### config.mk
export PLATFORM = asap7
export DESIGN_NAME = gtxe2_chnl_cpll_lockdet
export DESIGN_NICKNAME = d
export VERILOG_FILES = /design/src/rtl/gtxe2_chnl_cpll_lockdet_pkg.sv /design/src/rtl/gtxe2_chnl_cpll_lockdet_edge_sync.sv /design/src/rtl/gtxe2_chnl_cpll_lockdet.sv
export SDC_FILE = /design/constraint.sdc
export NUM_CORES = 1
export LEC_CHECK = 0
export BUFFER_PORTS_ARGS = -buffer_cell BUFx2_ASAP7_75t_R
export CAP_MARGIN = 0
export CORE_ASPECT_RATIO = 1.75
export CORE_MARGIN = 1.5
export CORE_UTILIZATION = 45
export CORNER = TC
export CTS_BUF_LIST = BUFx8_ASAP7_75t_R
export CTS_CLUSTER_DIAMETER = 20
export CTS_CLUSTER_SIZE = 25
export DETAILED_ROUTE_END_ITERATION = 7
export PLACE_DENSITY = 0.73
export SLEW_MARGIN = 20
export SYNTH_ARGS = -nofsm -noshare
export SYNTH_HDL_FRONTEND = slang
export SYNTH_SLANG_ARGS = --single-unit
### constraint.sdc
# times in ps, capacitances in fF
create_clock -name clk -period 670 [get_ports clk]
set_clock_uncertainty 5 [all_clocks]
set_input_delay 67 -clock clk [delete_from_list [all_inputs] [get_ports clk]]
set_output_delay 67 -clock clk [all_outputs]
set_load 10 [all_outputs]
### src/rtl/gtxe2_chnl_cpll_lockdet_pkg.sv
// Shared types and width helpers for the GTXE2 CPLL lock detector.
package gtxe2_chnl_cpll_lockdet_pkg;

    // Lock detector FSM states
    typedef enum logic [1:0] {
        ST_OFF     = 2'd0,
        ST_ACQUIRE = 2'd1,
        ST_LOCKED  = 2'd2
    } lockdet_state_e;

    // Headroom above the edge counter width for the ref*FB_MULT product
    localparam int unsigned CMP_PAD_W = 8;

    // Width used for the window evaluation arithmetic
    function automatic int unsigned cmp_width(input int unsigned cnt_w);
        return cnt_w + CMP_PAD_W;
    endfunction

endpackage

### src/rtl/gtxe2_chnl_cpll_lockdet_edge_sync.sv
// Two-flop synchronizer plus registered rising-edge pulse for a slow async clock.
module gtxe2_chnl_cpll_lockdet_edge_sync (
    input  logic clk,
    input  logic rst_n,
    input  logic i_async,
    output logic o_rise
);

    logic r_meta;
    logic r_sync;
    logic r_sync_d;
    logic r_rise;

    // Synchronize, delay once, and register the rising-edge detect
    always_ff @(posedge clk or negedge rst_n) begin
        if (!rst_n) begin
            r_meta   <= 1'b0;
            r_sync   <= 1'b0;
            r_sync_d <= 1'b0;
            r_rise   <= 1'b0;
        end else begin
            r_meta   <= i_async;
            r_sync   <= r_meta;
            r_sync_d <= r_sync;
            r_rise   <= r_sync & ~r_sync_d;
        end
    end

    assign o_rise = r_rise;

endmodule

### src/rtl/gtxe2_chnl_cpll_lockdet.sv
// CPLL lock detector: compares divided ref/fb edge counts over fixed windows.
module gtxe2_chnl_cpll_lockdet
    import gtxe2_chnl_cpll_lockdet_pkg::*;
#(
    parameter int unsigned WINDOW       = 256,
    parameter int unsigned CNT_W        = 16,
    parameter int unsigned FB_MULT      = 1,
    parameter int unsigned TOL          = 2,
    parameter int unsigned LOCK_WINDOWS = 4
) (
    input  logic clk,
    input  logic rst_n,
    input  logic lock_en,
    input  logic pd,
    input  logic ref_div,
    input  logic fb_div,
    output logic lock,
    output logic refclk_lost,
    output logic fbclk_lost,
    output logic window_done
);

    localparam int unsigned WIN_W  = (WINDOW > 1) ? $clog2(WINDOW) : 1;
    localparam int unsigned CMP_W  = cmp_width(CNT_W);
    localparam int unsigned GOOD_W = $clog2(LOCK_WINDOWS + 1);

    localparam logic [WIN_W-1:0] WIN_LAST = WIN_W'(WINDOW - 1);
    localparam logic [CNT_W-1:0] CNT_MAX  = '1;

    lockdet_state_e      r_state;
    logic [WIN_W-1:0]    r_win_cnt;
    logic [CNT_W-1:0]    r_ref_cnt;
    logic [CNT_W-1:0]    r_fb_cnt;
    logic [GOOD_W-1:0]   r_good_cnt;
    logic                r_lock;
    logic                r_refclk_lost;
    logic                r_fbclk_lost;
    logic                r_window_done;

    logic                w_ref_edge;
    logic                w_fb_edge;
    logic                w_run_en;
    logic                w_win_end;
    logic [CNT_W-1:0]    w_ref_tot;
    logic [CNT_W-1:0]    w_fb_tot;
    logic [CMP_W-1:0]    w_ref_ext;
    logic [CMP_W-1:0]    w_fb_ext;
    logic [CMP_W-1:0]    w_exp;
    logic [CMP_W-1:0]    w_diff;
    logic                w_ref_zero;
    logic                w_fb_zero;
    logic                w_good;
    logic [GOOD_W-1:0]   w_good_next;
    logic                w_good_full;

    gtxe2_chnl_cpll_lockdet_edge_sync u_ref_sync (
        .clk     (clk),
        .rst_n   (rst_n),
        .i_async (ref_div),
        .o_rise  (w_ref_edge)
    );

    gtxe2_chnl_cpll_lockdet_edge_sync u_fb_sync (
        .clk     (clk),
        .rst_n   (rst_n),
        .i_async (fb_div),
        .o_rise  (w_fb_edge)
    );

    assign w_run_en  = lock_en & ~pd;
    assign w_win_end = (r_win_cnt == WIN_LAST);

    // Saturating counts including the current cycle's edge pulses
    assign w_ref_tot = (w_ref_edge && (r_ref_cnt != CNT_MAX)) ? r_ref_cnt + CNT_W'(1) : r_ref_cnt;
    assign w_fb_tot  = (w_fb_edge  && (r_fb_cnt  != CNT_MAX)) ? r_fb_cnt  + CNT_W'(1) : r_fb_cnt;

    // Window evaluation in widened unsigned arithmetic
    assign w_ref_ext  = CMP_W'(w_ref_tot);
    assign w_fb_ext   = CMP_W'(w_fb_tot);
    assign w_exp      = w_ref_ext * CMP_W'(FB_MULT);
    assign w_diff     = (w_fb_ext >= w_exp) ? (w_fb_ext - w_exp) : (w_exp - w_fb_ext);
    assign w_ref_zero = (w_ref_tot == '0);
    assign w_fb_zero  = (w_fb_tot == '0);
    assign w_good     = !w_ref_zero && !w_fb_zero && (w_diff <= CMP_W'(TOL));

    assign w_good_next = r_good_cnt + GOOD_W'(1);
    assign w_good_full = (w_good_next == GOOD_W'(LOCK_WINDOWS));

    // Window counters, evaluation and lock FSM with registered outputs
    always_ff @(posedge clk or negedge rst_n) begin
        if (!rst_n) begin
            r_state       <= ST_OFF;
            r_win_cnt     <= '0;
            r_ref_cnt     <= '0;
            r_fb_cnt      <= '0;
            r_good_cnt    <= '0;
            r_lock        <= 1'b0;
            r_refclk_lost <= 1'b0;
            r_fbclk_lost  <= 1'b0;
            r_window_done <= 1'b0;
        end else begin
            r_window_done <= 1'b0;
            if (!w_run_en) begin
                // Disable wins over everything, including a window end this cycle
                r_state       <= ST_OFF;
                r_win_cnt     <= '0;
                r_ref_cnt     <= '0;
                r_fb_cnt      <= '0;
                r_good_cnt    <= '0;
                r_lock        <= 1'b0;
                r_refclk_lost <= 1'b0;
                r_fbclk_lost  <= 1'b0;
            end else begin
                case (r_state)
                    ST_OFF: begin
                        r_state    <= ST_ACQUIRE;
                        r_win_cnt  <= '0;
                        r_ref_cnt  <= '0;
                        r_fb_cnt   <= '0;
                        r_good_cnt <= '0;
                    end
                    ST_ACQUIRE, ST_LOCKED: begin
                        if (w_win_end) begin
                            r_win_cnt     <= '0;
                            r_ref_cnt     <= '0;
                            r_fb_cnt      <= '0;
                            r_window_done <= 1'b1;
                            r_refclk_lost <= w_ref_zero;
                            r_fbclk_lost  <= !w_ref_zero && w_fb_zero;
                            if (r_state == ST_ACQUIRE) begin
                                if (!w_good) begin
                                    r_good_cnt <= '0;
                                end else if (w_good_full) begin
                                    r_state    <= ST_LOCKED;
                                    r_lock     <= 1'b1;
                                    r_good_cnt <= '0;
                                end else begin
                                    r_good_cnt <= w_good_next;
                                end
                            end else if (!w_good) begin
                                r_state    <= ST_ACQUIRE;
                                r_lock     <= 1'b0;
                                r_good_cnt <= '0;
                            end
                        end else begin
                            r_win_cnt <= r_win_cnt + WIN_W'(1);
                            r_ref_cnt <= w_ref_tot;
                            r_fb_cnt  <= w_fb_tot;
                        end
                    end
                    default: begin
                        r_state <= ST_OFF;
                        r_lock  <= 1'b0;
                    end
                endcase
            end
        end
    end

    assign lock        = r_lock;
    assign refclk_lost = r_refclk_lost;
    assign fbclk_lost  = r_fbclk_lost;
    assign window_done = r_window_done;

endmodule
After elaboration in Yosys (flattened, before gate mapping)
Cells that the tools add are included.
{"block": "classes", "addsub": 6, "bitwise": 6, "mux": 42, "reduce_logical": 15, "magnitude_cmp": 2, "eq_ne": 14}
{"op": "16-bit two-way mux", "n": 6}
{"op": "16-bit case mux with 2 select lines", "n": 2}
{"op": "16-bit by 16-bit subtractor with 17-bit output", "n": 2}
{"op": "16-bit by 1-bit adder with 16-bit output, second input constant", "n": 2}
{"op": "16-bit logical NOT", "n": 2}
{"op": "16-bit != test, second input constant", "n": 2}
{"op": "24-bit by 2-bit less-or-equal comparator with 1-bit output, second input constant", "n": 1}
{"op": "24-bit two-way mux", "n": 1}
{"op": "3-bit two-way mux", "n": 6}
{"op": "16-bit >= comparator", "n": 1}
{"op": "8-bit two-way mux", "n": 2}
{"op": "8-bit case mux with 2 select lines", "n": 1}
{"op": "1-bit two-way mux", "n": 15}
{"op": "2-bit two-way mux", "n": 6}
{"op": "4-bit != test, second input constant", "n": 3}
{"op": "8-bit by 1-bit adder with 8-bit output, second input constant", "n": 1}
{"op": "8-bit equality test, second input constant", "n": 1}
{"op": "3-bit case mux with 2 select lines", "n": 1}
{"op": "1-bit logical AND", "n": 5}
{"op": "5-bit AND reduction", "n": 1}
{"op": "2-bit by 1-bit != test with 1-bit output, second input constant", "n": 2}
{"op": "2-bit case mux with 2 select lines", "n": 1}
{"op": "4-bit AND reduction", "n": 1}
{"op": "3-bit by 1-bit adder with 3-bit output, second input constant", "n": 1}
{"op": "14 further kinds", "n": 19}
{"block": "totals", "reg_bits": 57, "output_inout_bits": 4}

Depth between registers and ports, before layout
{"block": "depth", "depth_word": 12, "depth_mapped": 19, "mapped_depth_nobuf": 15}

Modules after synthesis
A second synthesis with hierarchy kept.
{"block": "hier_totals", "hier_cells": 653, "area_unflattened_um2": 84.345}
{"mod": "gtxe2_chnl_cpll_lockdet", "area_per_inst_um2": 80.584, "cells_each": 635, "instances": 1}
{"mod": "gtxe2_chnl_cpll_lockdet_edge_sync", "area_per_inst_um2": 1.881, "cells_each": 9, "instances": 2}

Least setup slack after synthesis
No wires, ideal clock.
{"block": "synth_timing", "path_kind": "register -> register", "from": "register u_fb_sync.r_rise (netlist: u_fb_sync.o_rise)", "to": "register r_good_cnt[1]", "t_required_ps": 646.3, "path_stages_with_launch": 19, "arrival_time_ps": 641.2, "path_slack_ps": 5.0, "setup_ps": 18.7, "path_cell_list": "DFFASRHQNx1 -> BUFx6f -> OR5x1 -> BUFx6f -> OR4x1 -> OR4x1 -> XNOR2x2 -> XNOR2x1 -> AND4x2 -> AND3x4 -> NAND2x2 -> BUFx6f -> AO221x1 -> AO33x2 -> AOI211x1 -> AND4x2 -> AND4x1 -> AND4x1 -> AO21x2"}
{"block": "synth_via", "elab_chain_len": 11, "elab_cells_between_ends": 18}
{"item": "from (decl)", "line": "gtxe2_chnl_cpll_lockdet_edge_sync.sv:12", "rtl": "logic r_rise;"}
{"item": "from (signal assigned)", "line": "gtxe2_chnl_cpll_lockdet_edge_sync.sv:25", "rtl": "r_rise <= r_sync & ~r_sync_d;"}
{"item": "1-bit logical AND *", "line": "gtxe2_chnl_cpll_lockdet.sv:75", "rtl": "assign w_fb_tot = (w_fb_edge && (r_fb_cnt != CNT_MAX)) ? r_fb_cnt + CNT_W'(1) : r_fb_cnt;"}
{"item": "16-bit two-way mux *", "line": "gtxe2_chnl_cpll_lockdet.sv:75"}
{"item": "16-bit by 16-bit subtractor with 17-bit output, or another cell as far along", "line": "gtxe2_chnl_cpll_lockdet.sv:81", "rtl": "assign w_diff = (w_fb_ext >= w_exp) ? (w_fb_ext - w_exp) : (w_exp - w_fb_ext);"}
{"item": "24-bit two-way mux / 1-bit logical NOT (equally long branches)", "line": "gtxe2_chnl_cpll_lockdet.sv:81, gtxe2_chnl_cpll_lockdet.sv:84"}
{"item": "24-bit by 2-bit less-or-equal comparator with 1-bit output / 1-bit logical AND (equally long branches)", "line": "gtxe2_chnl_cpll_lockdet.sv:84", "rtl": "assign w_good = !w_ref_zero && !w_fb_zero && (w_diff <= CMP_W'(TOL));"}
{"item": "1-bit logical AND *", "line": "gtxe2_chnl_cpll_lockdet.sv:84"}
{"item": "3-bit two-way mux", "line": "gtxe2_chnl_cpll_lockdet.sv:131", "rtl": "if (!w_good) begin"}
{"item": "3-bit two-way mux", "line": "gtxe2_chnl_cpll_lockdet.sv:130", "rtl": "if (r_state == ST_ACQUIRE) begin"}
{"item": "3-bit two-way mux", "line": "gtxe2_chnl_cpll_lockdet.sv:123", "rtl": "if (w_win_end) begin"}
{"item": "3-bit case mux with 2 select lines", "line": "gtxe2_chnl_cpll_lockdet.sv:114", "rtl": "case (r_state)"}
{"item": "3-bit two-way mux", "line": "gtxe2_chnl_cpll_lockdet.sv:103", "rtl": "if (!w_run_en) begin"}
{"item": "to (signal assigned)", "line": "gtxe2_chnl_cpll_lockdet.sv:138", "rtl": "r_good_cnt <= w_good_next;"}
{"item": "to (decl)", "line": "gtxe2_chnl_cpll_lockdet.sv:34", "rtl": "logic [GOOD_W-1:0] r_good_cnt;"}
Mark *: on every way between the ends. The rest lies on a longest branch, timed or not. The select of a mux whose other input is x is not followed.
A chain may end at the register's enable or synchronous reset.

Worst setup path after layout
{"block": "layout_timing", "from": "register r_fb_cnt[9]", "to": "register r_good_cnt[1]"}
{"block": "layout_via", "elab_chain_len": 12, "elab_cells_between_ends": 20}
{"item": "from (decl)", "line": "gtxe2_chnl_cpll_lockdet.sv:33", "rtl": "logic [CNT_W-1:0] r_fb_cnt;"}
{"item": "from (signal assigned)", "line": "gtxe2_chnl_cpll_lockdet.sv:148", "rtl": "r_fb_cnt <= w_fb_tot;"}
{"item": "parallel branches: the longest is 2 deep, another holds 16-bit by 1-bit adder with 16-bit output"}
{"item": "16-bit two-way mux *", "line": "gtxe2_chnl_cpll_lockdet.sv:75"}
{"item": "16-bit by 16-bit subtractor with 17-bit output, or another cell as far along", "line": "gtxe2_chnl_cpll_lockdet.sv:81"}
{"item": "24-bit two-way mux / 1-bit logical NOT (equally long branches)", "line": "gtxe2_chnl_cpll_lockdet.sv:81, gtxe2_chnl_cpll_lockdet.sv:84"}
{"item": "24-bit by 2-bit less-or-equal comparator with 1-bit output / 1-bit logical AND (equally long branches)", "line": "gtxe2_chnl_cpll_lockdet.sv:84"}
{"item": "1-bit logical AND *", "line": "gtxe2_chnl_cpll_lockdet.sv:84"}
{"item": "3-bit two-way mux", "line": "gtxe2_chnl_cpll_lockdet.sv:131"}
{"item": "3-bit two-way mux", "line": "gtxe2_chnl_cpll_lockdet.sv:130"}
{"item": "3-bit two-way mux", "line": "gtxe2_chnl_cpll_lockdet.sv:123"}
{"item": "3-bit case mux with 2 select lines", "line": "gtxe2_chnl_cpll_lockdet.sv:114"}
{"item": "3-bit two-way mux", "line": "gtxe2_chnl_cpll_lockdet.sv:103"}
Mark *: on every way between the ends. The select of a mux whose other input is x is not followed.

==> impl_metrics.py <==
metrics = {
    "detailed_routing": {
        "m2_length_um": 560,
        "ant_nets": 0,
        "wl_mm": 2.07,
        "drt-initial-drc-count": 216,
        "firstDrtPassIters": 4,
        "wire_per_inst_um": 2.37,
        "top_layer": "M7",
        "drcViolationCount": 0,
        "vias": 6771,
        "dr_wl_m3_mm": 1.24,
        "viasPerCell": 7.76,
        "wl_m4_um": 149,
    },
    "floorplanning": {
        "die_h_um": 20.8,
        "start_util_pct": 45.9,
        "coreArea_um2": 177,
        "ios": 10,
        "die_w_um": 13.2,
        "std_cell_rows": 65,
        "die-area_um2": 273,
    },
    "synth": {
        "synth_warnings": 1,
        "avgSynthCellArea_um2": 0.130,
        "yosysSeqAreaShare_pct": 26.6,
        "ys_ff_latch": 57,
        "ys_types": 45,
        "synth_ff_type": "DFFASRHQNx1",
        "postSynthCellCount": 624,
        "async_flop_share_pct": 100,
        "synth_area_um2": 81.3,
    },
    "place": {
        "hpwl_mm": 1.66,
        "post_dp_cell_area_um2": 90.4,
        "numPortBuffers": 9,
        "gp_congestion": 0.622,
    },
    "power": {
        "powerDensity_nw_per_um2": 2730,
        "finalPower_mw": 0.256,
        "power.leakage_nw": 90.1,
        "ir_drop_mv": 0.976,
    },
    "critical_path": {
        "start_kind": "flip-flop",
        "critPathKind": "reg2reg",
        "reg2regPathDepth": 18,
        "cp_data_required_time_ps": 702,
        "worstSetupEndpointType": "flip-flop",
        "worstPathArrival_ps": 692,
        "worstPathMaxFanout": 7,
    },
    "hold_path": {
        "hold_class": "in2reg",
        "whs_path_depth": 1,
    },
    "layout": {
        "num_antenna_cells": 0,
        "design_area_um2": 94.0,
        "area_delta_synth_final_pct": 15.7,
        "multi_input_area_um2": 55.5,
        "final_common_cell": "BUFx3",
        "regArea_um2": 21.6,
        "n_fill_cell": 887,
        "drive_above_1_share_pct": 37.3,
        "final_cell_mix": "BUFx3 (69), DFFASRHQNx1 (57), TIEHIx1 (57)",
        "fin_nets": 743,
    },
    "clocking": {
        "clkLatencyLatePin_ps": 54,
        "cts_tree": "built",
        "root_buffer": "BUFx8",
        "cts_buffers": 9,
        "htreeDepth": 3,
        "ctsLongestPathBuffers": 2,
        "cts.reportedPaths.clkPinSlew_ps": 16,
        "cts.sinks": 57,
    },
    "global_routing": {
        "grt_pass1_vias": 6170,
        "gr-total-overflow": 0,
        "grt_usage_pct": 8.84,
        "grt_max_degree": 58,
        "grt_pass1_wl_mm": 3.13,
    },
    "timing": {
        "slew_headroom_pct": 41.7,
        "rsz0062_at_grt": "false",
        "finalCritPeriodShare_pct": 98.5,
        "setup_viol": 0,
        "finalSetupTns_ps": 0,
        "worst_pin_slew_ps": 187,
        "hold_viol_final": 0,
        "final_max_slew_viol_count": 0,
        "fmax_mhz": 1520,
        "fin_crit_ps": 660,
    },
    "status": {
        "status": "complete, no violations",
    },
    "flow_run": {
        "drv_cap": 0,
    },
}
## cell usage after synthesis, types with 7 or more instances
| cell type | n | share of area, % |
|---|---|---|
| DFFASRHQNx1 | 57 | 27 |
| AO21x1 | 53 | 5.7 |
| INVx1 | 36 | 1.9 |
| NOR2x1 | 36 | 3.9 |
| AND2x2 | 31 | 3.3 |
| OA21x2 | 31 | 3.9 |
| OR2x2 | 31 | 3.3 |
| OR3x1 | 31 | 3.3 |
| NAND2x1 | 29 | 3.1 |
| OAI22x1 | 26 | 4.7 |
| BUFx2 | 24 | 2.2 |
| OR4x1 | 23 | 2.9 |
| MAJx2 | 20 | 3.2 |
| OAI21x1 | 19 | 2.7 |
| XNOR2x2 | 17 | 3.4 |
| AND3x1 | 15 | 1.6 |
| AOI21x1 | 14 | 2.0 |
| AND4x1 | 13 | 1.6 |
| OA211x2 | 13 | 1.9 |
| XOR2x2 | 11 | 2.2 |
| AO221x1 | 10 | 1.8 |
| AND5x1 | 9 | 1.3 |
| NOR3x1 | 9 | 1.8 |
| BUFx3 | 8 | 0.86 |
| AO32x1 | 7 | 1.0 |
## final cells by class
class / count / area share (%)
Inverter: 36 / 1.67
Clock buffer: 9 / 1.67
Sequential cell: 57 / 23.0
Multi-Input combinational cell: 496 / 59.0
Tap cell: 130 / 4.03
Tie cell: 57 / 2.65
Timing Repair Buffer: 80 / 7.43
Clock inverter: 7 / 0.589
## per-layer routing
| layer | track usage, % | vias to the layer above |
|---|---|---|
| M4 | 1.42 | 87 |
| M7 | 0 | - |
| M5 | 3.63 | 4 |
| M3 | 22.2 | 468 |
| M1 | - | 2470 |
| M2 | 14.8 | 3740 |
| M6 | 0 | 2 |
## power breakdown
| part | switching [mW] | internal (mW) |
|---|---|---|
| combinational | 0.0511 | 0.0473 |
| sequential | 0.00248 | 0.0616 |
| clock | 0.0439 | 0.0498 |
## through the flow
stage,hold WS [ps],instances,util [%],worst slack (ps)
final,8.53,872,53.1,10.0
after floorplan,40.8,680,-,5.03
after global routing,5.29,872,53.1,0.590
after detailed placement,43.2,844,51.0,13.5
after global placement,41.7,844,51.0,18.4
after CTS,6.44,860,52.2,10.3
## flip-flops by register name, summed over array words and instances (netlist names)
signal               cells
fbclk_lost               1
lock                     1
r_fb_cnt                16
r_good_cnt               3
r_ref_cnt               16
r_state                  2
r_win_cnt                8
refclk_lost              1
u_fb_sync.o_rise         1
u_fb_sync.r_meta         1
u_fb_sync.r_sync         1
u_fb_sync.r_sync_d       1
u_ref_sync.o_rise        1
u_ref_sync.r_meta        1
u_ref_sync.r_sync        1
u_ref_sync.r_sync_d      1
window_done              1
## what timing repair did
item,CTS,global route
gates resized for setup,0,10
setup endpoints to repair,0,4
setup buffers,0,10
hold buffers,0,0
## worst paths after layout
kind	to	startpoint	slack [ps]
hold reg to reg	u_fb_sync.r_sync	u_fb_sync.r_meta	42
max in group asynchronous	r_fb_cnt[0]	rst_n	563
min in group asynchronous	r_win_cnt[0]	rst_n	46
setup reg to reg	r_good_cnt[1]	r_fb_cnt[9]	10
setup / recovery	r_good_cnt[1]	r_fb_cnt[9]	10
hold / removal	u_fb_sync.r_meta	fb_div	9
## critical path, stage by stage (launching register included)
cell	delay, ps
DFFASRHQNx1	72
OR4x1	59
BUFx3	28
NOR3x1	21
BUFx3	31
OR4x1	21
XNOR2x2	45
XNOR2x1	21
AND4x2	41
AND3x4	31
NAND2x2	16
BUFx3	24
AO221x1	30
OA21x2	19
XOR2x2	32
AND5x1	49
AND4x1	40
AND4x1	32
AO21x2	21
## logic make-up (layout without fill, tap and decap cells)
group / count (synthesis) / after routing / synth area share (%)
AO/OA/AOI/OAI: 196 / 198 / 28.4
other: 1 / 57 / 0.0538
buffers and inverters: 72 / 132 / 5.81
flip-flops: 57 / 57 / 26.6
adder cells (fa/ha/maj): 20 / 20 / 3.23
AND/OR/NAND/NOR: 247 / 247 / 29.7
XOR/XNOR: 31 / 31 / 6.17
No activity file was read; power rests on OpenSTA's default activity.
